[config.mk]
export PLATFORM = asap7
export DESIGN_NAME = mem_req_ctrl
export DESIGN_NICKNAME = d
export VERILOG_FILES = /design/src/rtl/mem_ctrl_pkg.sv /design/src/rtl/mem_req_ctrl.sv
export SDC_FILE = /design/constraint.sdc
export NUM_CORES = 1
export LEC_CHECK = 0
export BUFFER_PORTS_ARGS = -buffer_cell BUFx2_ASAP7_75t_R
export CELL_PAD_IN_SITES_DETAIL_PLACEMENT = 0
export CELL_PAD_IN_SITES_GLOBAL_PLACEMENT = 2
export CORE_MARGIN = 1
export CORE_UTILIZATION = 33
export CORNER = TC
export DETAILED_ROUTE_END_ITERATION = 12
export PLACE_DENSITY_LB_ADDON = 0.25
export SLEW_MARGIN = 20
export SYNTH_ARGS = -nofsm -noshare
export SYNTH_HDL_FRONTEND = slang
export SYNTH_SLANG_ARGS = --single-unit
[constraint.sdc]
# times in ps, capacitances in fF
create_clock -name clk -period 305 [get_ports clk]
set_input_delay 15.25 -clock clk [delete_from_list [all_inputs] [get_ports clk]]
set_output_delay 15.25 -clock clk [all_outputs]
set_load 1 [all_outputs]
[src/rtl/mem_ctrl_pkg.sv]
// mem_ctrl_pkg
// Shared definitions for the memory request controller.
// The FSM state encoding is fixed so that debug tools and neighbouring
// blocks can decode the state register directly:
//   IDLE  = 2'd0  waiting for a core request
//   WRITE = 2'd1  driving a one-cycle store strobe
//   READ  = 2'd2  holding rden while the read latency elapses
//   RESP  = 2'd3  presenting load data until the consumer takes it
package mem_ctrl_pkg;

  typedef enum logic [1:0] {
    IDLE  = 2'd0,
    WRITE = 2'd1,
    READ  = 2'd2,
    RESP  = 2'd3
  } state_t;

endpackage

[src/rtl/mem_req_ctrl.sv]
// mem_req_ctrl
// Request controller placed directly upstream of memory_unit. It accepts one
// load/store at a time over a valid/ready handshake and drives the memory
// strobes, address and write data from registered state. Load data is sampled
// from mem_q after RD_LAT cycles of rden and returned over a valid/ready
// response channel. Stores are posted and produce no response.
//
// Parameters:
//   MEMSIZE  - address width (matches memory_unit)
//   WORDSIZE - data width (matches memory_unit)
//   RD_LAT   - cycles rden is held before mem_q is sampled (>= 1)
// Ports:
//   clk, rst                           - clock, async active-high reset
//   req_valid/req_ready                - request handshake
//   req_we, req_addr, req_wdata        - request kind, address, store data
//   resp_valid/resp_ready, resp_rdata  - load response channel
//   mem_wren, mem_rden, mem_addr, mem_d - to memory_unit
//   mem_q                              - from memory_unit
module mem_req_ctrl
  import mem_ctrl_pkg::*;
#(
  parameter int MEMSIZE  = 16,
  parameter int WORDSIZE = 4,
  parameter int RD_LAT   = 1
) (
  input  logic                clk,
  input  logic                rst,
  input  logic                req_valid,
  output logic                req_ready,
  input  logic                req_we,
  input  logic [MEMSIZE-1:0]  req_addr,
  input  logic [WORDSIZE-1:0] req_wdata,
  output logic                resp_valid,
  input  logic                resp_ready,
  output logic [WORDSIZE-1:0] resp_rdata,
  output logic                mem_wren,
  output logic                mem_rden,
  output logic [MEMSIZE-1:0]  mem_addr,
  output logic [WORDSIZE-1:0] mem_d,
  input  logic [WORDSIZE-1:0] mem_q
);

  // Counter only has to reach RD_LAT-1, so this width can never wrap.
  localparam int CW = $clog2(RD_LAT + 1);
  localparam logic [CW-1:0] LAST = CW'(RD_LAT - 1);

  state_t        state_r;
  state_t        state_s;
  logic [CW-1:0] cnt_r;
  logic          accept_s;
  logic          rd_done_s;

  assign accept_s  = (state_r == IDLE) && req_valid;
  assign rd_done_s = (state_r == READ) && (cnt_r == LAST);

  // State register; reset returns to IDLE so all decoded outputs settle at once.
  always_ff @(posedge clk or posedge rst) begin
    if (rst) begin
      state_r <= IDLE;
    end else begin
      state_r <= state_s;
    end
  end

  // Next-state logic.
  always_comb begin
    state_s = state_r;
    case (state_r)
      IDLE: begin
        if (req_valid) begin
          state_s = req_we ? WRITE : READ;
        end else begin
          state_s = IDLE;
        end
      end
      WRITE: state_s = IDLE;
      READ: begin
        if (cnt_r == LAST) begin
          state_s = RESP;
        end else begin
          state_s = READ;
        end
      end
      RESP: begin
        if (resp_ready) begin
          state_s = IDLE;
        end else begin
          state_s = RESP;
        end
      end
      default: state_s = IDLE;
    endcase
  end

  // Output decode purely from the state register, so the strobes are
  // mutually exclusive and follow reset asynchronously.
  always_comb begin
    req_ready  = 1'b0;
    mem_wren   = 1'b0;
    mem_rden   = 1'b0;
    resp_valid = 1'b0;
    case (state_r)
      IDLE:    req_ready  = 1'b1;
      WRITE:   mem_wren   = 1'b1;
      READ:    mem_rden   = 1'b1;
      RESP:    resp_valid = 1'b1;
      default: req_ready  = 1'b0;
    endcase
  end

  // Datapath: request capture, read-latency counter and load-data capture.
  // mem_d is captured on loads too; memory ignores it when wren is low.
  always_ff @(posedge clk or posedge rst) begin
    if (rst) begin
      mem_addr   <= '0;
      mem_d      <= '0;
      resp_rdata <= '0;
      cnt_r      <= '0;
    end else begin
      if (accept_s) begin
        mem_addr <= req_addr;
        mem_d    <= req_wdata;
        cnt_r    <= '0;
      end else if ((state_r == READ) && !rd_done_s) begin
        cnt_r <= cnt_r + CW'(1);
      end else begin
        cnt_r <= cnt_r;
      end
      if (rd_done_s) begin
        resp_rdata <= mem_q;
      end else begin
        resp_rdata <= resp_rdata;
      end
    end
  end

endmodule

[asap7_excerpts/config.mk]
# Some lines of asap7/config.mk
# A value set with ?= is a default, which the design's own settings replace.
export DONT_USE_CELLS          = *x1p*_ASAP7* *xp*_ASAP7*
export DONT_USE_CELLS          += SDF* ICG*
export IO_PLACER_H             ?= M4
export IO_PLACER_V             ?= M5
export PLACE_DENSITY ?= 0.60
export MIN_ROUTING_LAYER       ?= M2
export MIN_CLK_ROUTING_LAYER   ?= M4
export MAX_ROUTING_LAYER       ?= M7
[asap7_excerpts/tech.lef]
# Some lines of asap7/lef/asap7_tech_1x_201209.lef
LAYER M2
  TYPE ROUTING ;
  DIRECTION HORIZONTAL ;
  WIDTH 0.018 ;
  PITCH 0.045 0.036 ;
END M2
LAYER M3
  TYPE ROUTING ;
  DIRECTION VERTICAL ;
  PITCH 0.036 ;
  WIDTH 0.018 ;
END M3
LAYER M4
  TYPE ROUTING ;
  DIRECTION HORIZONTAL ;
  PITCH 0.048 ;
  WIDTH 0.024 ;
END M4
LAYER M5
  TYPE ROUTING ;
  DIRECTION VERTICAL ;
  PITCH 0.048 ;
  WIDTH 0.024 ;
END M5
LAYER M6
  TYPE ROUTING ;
  DIRECTION HORIZONTAL ;
  PITCH 0.064 ;
  WIDTH 0.032 ;
END M6
LAYER M7
  TYPE ROUTING ;
  DIRECTION VERTICAL ;
  PITCH 0.064 ;
  WIDTH 0.032 ;
  TYPE ROUTING ;
  DIRECTION VERTICAL ;
END M7
# Some lines of asap7/lef/asap7sc7p5t_28_R_1x_220121a.lef
SITE asap7sc7p5t
  CLASS CORE ;
  SIZE 0.054 BY 0.270 ;
END asap7sc7p5t
[asap7_excerpts/setRC.tcl]
# Some lines of asap7/setRC.tcl
# kohm/um and fF/um, for estimates until the routed wires are extracted.
set_layer_rc -layer M2 -resistance 4.62311E-02 -capacitance 1.84542E-01
set_layer_rc -layer M3 -resistance 3.63251E-02 -capacitance 1.53955E-01
set_layer_rc -layer M4 -resistance 2.03083E-02 -capacitance 1.89434E-01
set_layer_rc -layer M5 -resistance 1.93005E-02 -capacitance 1.71593E-01
set_layer_rc -layer M6 -resistance 1.18619E-02 -capacitance 1.76146E-01
set_layer_rc -layer M7 -resistance 1.25311E-02 -capacitance 1.47030E-01
set_wire_rc -signal -resistance 3.23151E-02 -capacitance 1.73323E-01
set_wire_rc -clock -resistance 5.13971E-02 -capacitance 1.44549E-01
[asap7_excerpts/cells.lib]
/* Excerpt of the cell library that the flow read, with its values unchanged. Cells: for some kinds
   of gate, the type with the most instances after synthesis. It also covers part of the worst setup
   path after synthesis. Delay tables are given for some arcs of that path, cut to the rows and
   columns near its slews and loads. Units and nominal conditions, the same in each file, are given
   once. Everything else is left out. */
/* asap7/lib/NLDM/asap7sc7p5t_AO_RVT_TT_nldm_211120.lib.gz */
library (asap7sc7p5t_AO_RVT_TT_nldm_211120) {
  delay_model : table_lookup;
  capacitive_load_unit (1,ff);
  leakage_power_unit : "1pW";
  time_unit : "1ps";
  voltage_unit : "1V";
  nom_temperature : 25;
  nom_voltage : 0.7;
  operating_conditions (PVT_0P7V_25C) {
    process : 1;
    temperature : 25;
    voltage : 0.7;
  }
  cell (AOI21x1_ASAP7_75t_R) {
    area : 0.11664;
    leakage_power () {
      value : 126.959;
    }
    pin (Y) {
      direction : output;
      function : "(!A1 * !B) + (!A2 * !B)";
      max_capacitance : 23.04;
    }
    pin (A1) {
      direction : input;
      capacitance : 1.11252;
    }
    pin (A2) {
      direction : input;
      capacitance : 0.963289;
    }
    pin (B) {
      direction : input;
      capacitance : 1.13437;
    }
  }
}
/* asap7/lib/NLDM/asap7sc7p5t_INVBUF_RVT_TT_nldm_220122.lib.gz */
library (asap7sc7p5t_INVBUF_RVT_TT_nldm_211120) {
  lu_table_template (delay_template_7x7_x1) {
    variable_1 : input_net_transition;
    variable_2 : total_output_net_capacitance;
  }
  cell (BUFx6f_ASAP7_75t_R) {
    area : 0.1458;
    pin (Y) {
      direction : output;
      function : "A";
      max_capacitance : 184.32;
      timing () {
        related_pin : "A";
        timing_sense : positive_unate;
        timing_type : combinational;
        cell_rise (delay_template_7x7_x1) {
          index_1 ("40, 80");
          index_2 ("5.76, 11.52, 23.04");
          values ( \
            "27.1907, 31.4782, 39.4574", \
            "34.1041, 38.4662, 46.4557" \
          );
        }
      }
    }
    pin (A) {
      direction : input;
      capacitance : 1.20287;
    }
  }
  cell (INVx1_ASAP7_75t_R) {
    area : 0.04374;
    leakage_power () {
      value : 51.1588;
    }
    pin (Y) {
      direction : output;
      function : "!A";
      max_capacitance : 46.08;
    }
    pin (A) {
      direction : input;
      capacitance : 0.619928;
    }
  }
}
/* asap7/lib/NLDM/asap7sc7p5t_OA_RVT_TT_nldm_211120.lib.gz */
library (asap7sc7p5t_OA_RVT_TT_nldm_211120) {
  lu_table_template (delay_template_7x7_x1) {
    variable_1 : input_net_transition;
    variable_2 : total_output_net_capacitance;
  }
  cell (OA21x2_ASAP7_75t_R) {
    area : 0.10206;
    leakage_power () {
      value : 177.822;
    }
    pin (Y) {
      direction : output;
      function : "(A1 * B) + (A2 * B)";
      max_capacitance : 92.16;
      timing () {
        related_pin : "A2";
        timing_sense : positive_unate;
        timing_type : combinational;
        cell_rise (delay_template_7x7_x1) {
          index_1 ("5, 10, 20");
          index_2 ("1.44, 2.88");
          values ( \
            "20.4887, 24.1613", \
            "21.9589, 25.6327", \
            "25.0815, 28.7889" \
          );
        }
      }
    }
    pin (A1) {
      direction : input;
      capacitance : 0.554684;
    }
    pin (A2) {
      direction : input;
      capacitance : 0.584891;
    }
    pin (B) {
      direction : input;
      capacitance : 0.572654;
    }
  }
}
/* asap7/lib/NLDM/asap7sc7p5t_SEQ_RVT_TT_nldm_220123.lib */
library (asap7sc7p5t_SEQ_RVT_TT_nldm_220123) {
  lu_table_template (delay_template_7x7) {
    variable_1 : input_net_transition;
    variable_2 : total_output_net_capacitance;
  }
  cell (DFFASRHQNx1_ASAP7_75t_R) {
    area : 0.37908;
    leakage_power () {
      value : 288.555;
    }
    pin (QN) {
      direction : output;
      function : "IQN";
      max_capacitance : 46.08;
      timing () {
        related_pin : "CLK";
        timing_sense : non_unate;
        timing_type : rising_edge;
        cell_fall (delay_template_7x7) {
          index_1 ("5, 10");
          index_2 ("2.88, 5.76");
          values ( \
            "67.2161, 80.6453", \
            "68.9454, 82.3745" \
          );
        }
      }
    }
    pin (CLK) {
      direction : input;
      capacitance : 0.462899;
    }
    pin (D) {
      direction : input;
      capacitance : 0.561679;
    }
    pin (RESETN) {
      direction : input;
      capacitance : 0.73979;
    }
    pin (SETN) {
      direction : input;
      capacitance : 1.07945;
    }
    ff (IQN,IQNN) {
      clear : "!SETN";
      clocked_on : "CLK";
      next_state : "!D";
      preset : "!RESETN";
    }
  }
}
/* asap7/lib/NLDM/asap7sc7p5t_SIMPLE_RVT_TT_nldm_211120.lib.gz */
library (asap7sc7p5t_SIMPLE_RVT_TT_nldm_211120) {
  lu_table_template (delay_template_7x7_x1) {
    variable_1 : input_net_transition;
    variable_2 : total_output_net_capacitance;
  }
  cell (NAND2x1_ASAP7_75t_R) {
    area : 0.08748;
    leakage_power () {
      value : 91.2355;
    }
    pin (Y) {
      direction : output;
      function : "(!A) + (!B)";
      max_capacitance : 46.08;
    }
    pin (A) {
      direction : input;
      capacitance : 0.990183;
    }
    pin (B) {
      direction : input;
      capacitance : 0.990331;
    }
  }
  cell (NAND3x2_ASAP7_75t_R) {
    area : 0.2916;
    pin (Y) {
      direction : output;
      function : "(!A) + (!B) + (!C)";
      max_capacitance : 92.16;
      timing () {
        related_pin : "C";
        timing_sense : negative_unate;
        timing_type : combinational;
        cell_rise (delay_template_7x7_x1) {
          index_1 ("40, 80, 160");
          index_2 ("5.76, 11.52");
          values ( \
            "36.5125, 48.3052", \
            "49.9262, 63.3462", \
            "69.4305, 87.5269" \
          );
        }
      }
    }
    pin (A) {
      direction : input;
      capacitance : 2.64384;
    }
    pin (B) {
      direction : input;
      capacitance : 2.58437;
    }
    pin (C) {
      direction : input;
      capacitance : 2.38467;
    }
  }
}
# The excerpt's cells in the synthesized netlist
# cell count area_um2
set synth_cell_usage {}
lappend synth_cell_usage {INVx1 32 1.400}
lappend synth_cell_usage {DFFASRHQNx1 27 10.235}
lappend synth_cell_usage {OA21x2 22 2.245}
lappend synth_cell_usage {NAND2x1 22 1.925}
lappend synth_cell_usage {AOI21x1 4 0.467}
lappend synth_cell_usage {BUFx6f 3 0.437}
lappend synth_cell_usage {NAND3x2 1 0.292}
lappend synth_cell_usage {{types not in the excerpt (10)} 18 1.954}
lappend synth_cell_usage {total 129 18.954}

# Cell delays on the worst setup path before layout
# OpenSTA, ideal clock, no wires.
dict set report synth_path_start {
  path_type {flip-flop to flip-flop}
  launch_clock_arrival_ps 0.0
}
# cell arc edges input_transition_ps load_cap_fF arc_delay_ps
set synth_path_arcs {}
lappend synth_path_arcs {DFFASRHQNx1 {CLK -> QN} {rise -> fall} 0.0 4.41 72.6}
lappend synth_path_arcs {NAND3x2 {C -> Y} {fall -> rise} 47.9 7.09 42.0}
lappend synth_path_arcs {BUFx6f {A -> Y} {rise -> rise} 50.4 5.84 29.0}
lappend synth_path_arcs {OA21x2 {A2 -> Y} {rise -> rise} 14.2 0.56 21.0}
dict set report synth_capture {
  arrival_time_ps 164.6
  required_ps 286.2
  path_slack_ps 121.6
}

==> results.tsv <==
metric	value	unit
crit_type	reg2out	
area_growth	50.1	%
hpwlAfterDp	275	um
slew_headroom	29.9	%
fin_nets	285	
crit_end	mem_wren	
cts-root-buf	BUFx2	
cellPowerDensity	18300	nW/um^2
critPathArrivalTime	233	ps
drt_iter0_drc	15	
synth_area	19.0	um^2
die_h	9.58	um
setup_viol	0	
die_area	91.7	um^2
grt_pass1_wl	619	um
clk_latency	51	ps
rr_endpoint	mem_addr[15]$_DFFE_PP0P_	
tightest_slew	224	ps
grtUsagem3	10.1	%
report.final.slew_viol_count	0	
die_x	9.58	um
ys_ff_latch	27	
port_buffers	56	
use_m4	2.46	%
synth_commonest_cells	32 x INVx1, 27 x DFFASRHQNx1, 22 x NAND2x1, 22 x OA21x2	
intPower	338	uW
end_kind	primary output	
grt_usage	5.21	%
async_flop_share	100	%
via_per_inst	4.86	
yosys.area.top_type	DFFASRHQNx1	
power_frac_comb	49.4	%
power_switching	182	uW
grt_max_degree	41	
hold_violations	0	
period_share	81.3	%
drc	0	
drtAntennaViolNets	0	
cts_num_sinks	27	
max_cap_violations	0	
drive_above_1_share	52.9	%
synth_flop_cell	DFFASRHQNx1	
clockBufferDepth	2	
cts_tree	done	
start_util	34.6	%
synth-seq-area-share	54.0	%
hold_class	in2reg	
drt-total-wl	370	um
p_clk_share	8.3	%
fmax	4030	MHz
h-tree-depth	1	
gp_congestion	0.531	
outcome	complete, no violations	
synth_cells	129	
synthTopCellsByArea	DFFASRHQNx1 54%, OA21x2 12%, NAND2x1 10%, INVx1 7.4%, BUFx12f 2.8%	
p_leak	18.7	nW
drtPass1Iterations	3	
nFillCells	334	
busiest_layer	M2	
synth_cell_types	17	
reg2reg_from	state_r[1]$_DFF_PP0_	
grt_pass1_vias	1573	
rsz0062_at_grt	no	
min_period	248	ps
overflow	0	
cts_made_buffers	3	
io_pins	57	
postCtsSetupRepairBufs	0	
clock_skew	6.51	ps
vdd_drop_max	3.37	mV
m2_usage	10.3	%
p_seq_share	42.3	%
core	54.7	um^2
swShare	35.0	%
r2r_slack	83	ps
crit_start	state_r[0]$_DFF_PP0_	
cp_max_fo	12	
clkTransAtPathRegs	45	ps
r2r_cells	3	
rows	27	
routedWlPerCell	1.20	um
synth.avg_cell_area	0.147	um^2
fin_tns_setup	0	ps
synth_top_area_share	54.0	%
yosys_warnings	1	
synth.most_common_cell	INVx1	
placedCellCount	261	
startpoint_type	flip-flop	
dr_total_vias	1502	
diodes	0	
worstPathRequired	290	ps
fin_cells	309	
==> worst max-delay path, stage by stage (launching register included) <==
cell,delay [ps]
DFFASRHQNx1,80
BUFx3,37
INVx1,20
AND2x2,24
BUFx2,19
==> per-stage QoR <==
| step | util (%) | setup slack [ps] | hold WS (ps) | instance area [um^2] | power (mW) |
|---|---|---|---|---|---|
| global placement | 45.6 | 98.2 | 42.5 | 24.9 | 0.470 |
| floorplan | - | 122 | 25.9 | 20.1 | 0.412 |
| CTS | 52.0 | 57.6 | 2.26 | 28.4 | 0.524 |
| finish | 52.0 | 56.9 | 2.98 | 28.4 | 0.520 |
| global route | 52.0 | 48.4 | 1.36 | 28.4 | 0.542 |
| detailed placement | 45.6 | 93.0 | 42.7 | 24.9 | 0.472 |
==> cell families after synthesis <==
kind of cell | synth area share, %
DFF | 54.0
and+or+nand+nor | 17.5
other | 0.231
AOI/OAI and AO/OA | 15.1
buffers and inverters | 13.2
==> layout make-up <==
cell class | instances | area [um^2] | area share [%]
sequential | 27 | 10.2 | 36.0
inverter | 33 | 1.46 | 5.13
tap | 54 | 1.57 | 5.54
tie | 27 | 1.18 | 4.15
timing repair buffer | 102 | 7.52 | 26.4
clock buffer | 4 | 0.292 | 1.03
multi-input combinational | 62 | 6.18 | 21.7
==> power groups by stage <==
stage	Clock [mW]	Combinational, mW	Sequential [mW]
after floorplan	0	0.196	0.216
after global placement	0	0.246	0.224
after detailed placement	0	0.247	0.224
after CTS	0.0439	0.260	0.221
after global routing	0.0471	0.271	0.224
final	0.0430	0.257	0.220
==> flip-flops by register name, summed over array words and instances, names as in the netlist <==
| name | count |
|---|---|
| mem_addr | 16 |
| mem_d | 4 |
| resp_rdata | 4 |
| state_r | 2 |
| cnt_r | 1 |
==> routing by layer <==
metal	share of wire [%]	wire length [um]
M7	0	0
M6	0	0
M5	7.3	27
M4	9.5	35
M3	46	172
M2	37	136
==> worst min-delay path by stage <==
stage | from | endpoint | depth (start not counted)
2_1_floorplan | req_addr[0] | mem_addr[0]$_DFFE_PP0P_ | 1
5_1_grt | req_we | state_r[0]$_DFF_PP0_ | 3
3_5_place_dp | req_wdata[3] | mem_d[3]$_DFFE_PP0P_ | 2
3_3_place_gp | req_addr[7] | mem_addr[7]$_DFFE_PP0P_ | 2
4_1_cts | mem_q[3] | resp_rdata[3]$_DFFE_PP0P_ | 4
6_report | req_we | state_r[0]$_DFF_PP0_ | 3
==> layout by cell type (no fill, tap or decap), types with 2 or more instances in the layout <==
master,count
TIEHIx1,27
AND4x1,4
INVx1,32
BUFx2,104
DFFASRHQNx1,27
AND2x2,4
AOI21x1,4
OA21x2,22
NOR2x1,2
NAND2x1,22
==> what timing repair did <==
| item | in CTS | in global routing |
|---|---|---|
| hold buffers | 44 | 0 |
| hold endpoints to repair | 23 | 0 |
| resized for setup | 0 | 0 |
No activity file was read; power rests on OpenSTA's default activity.
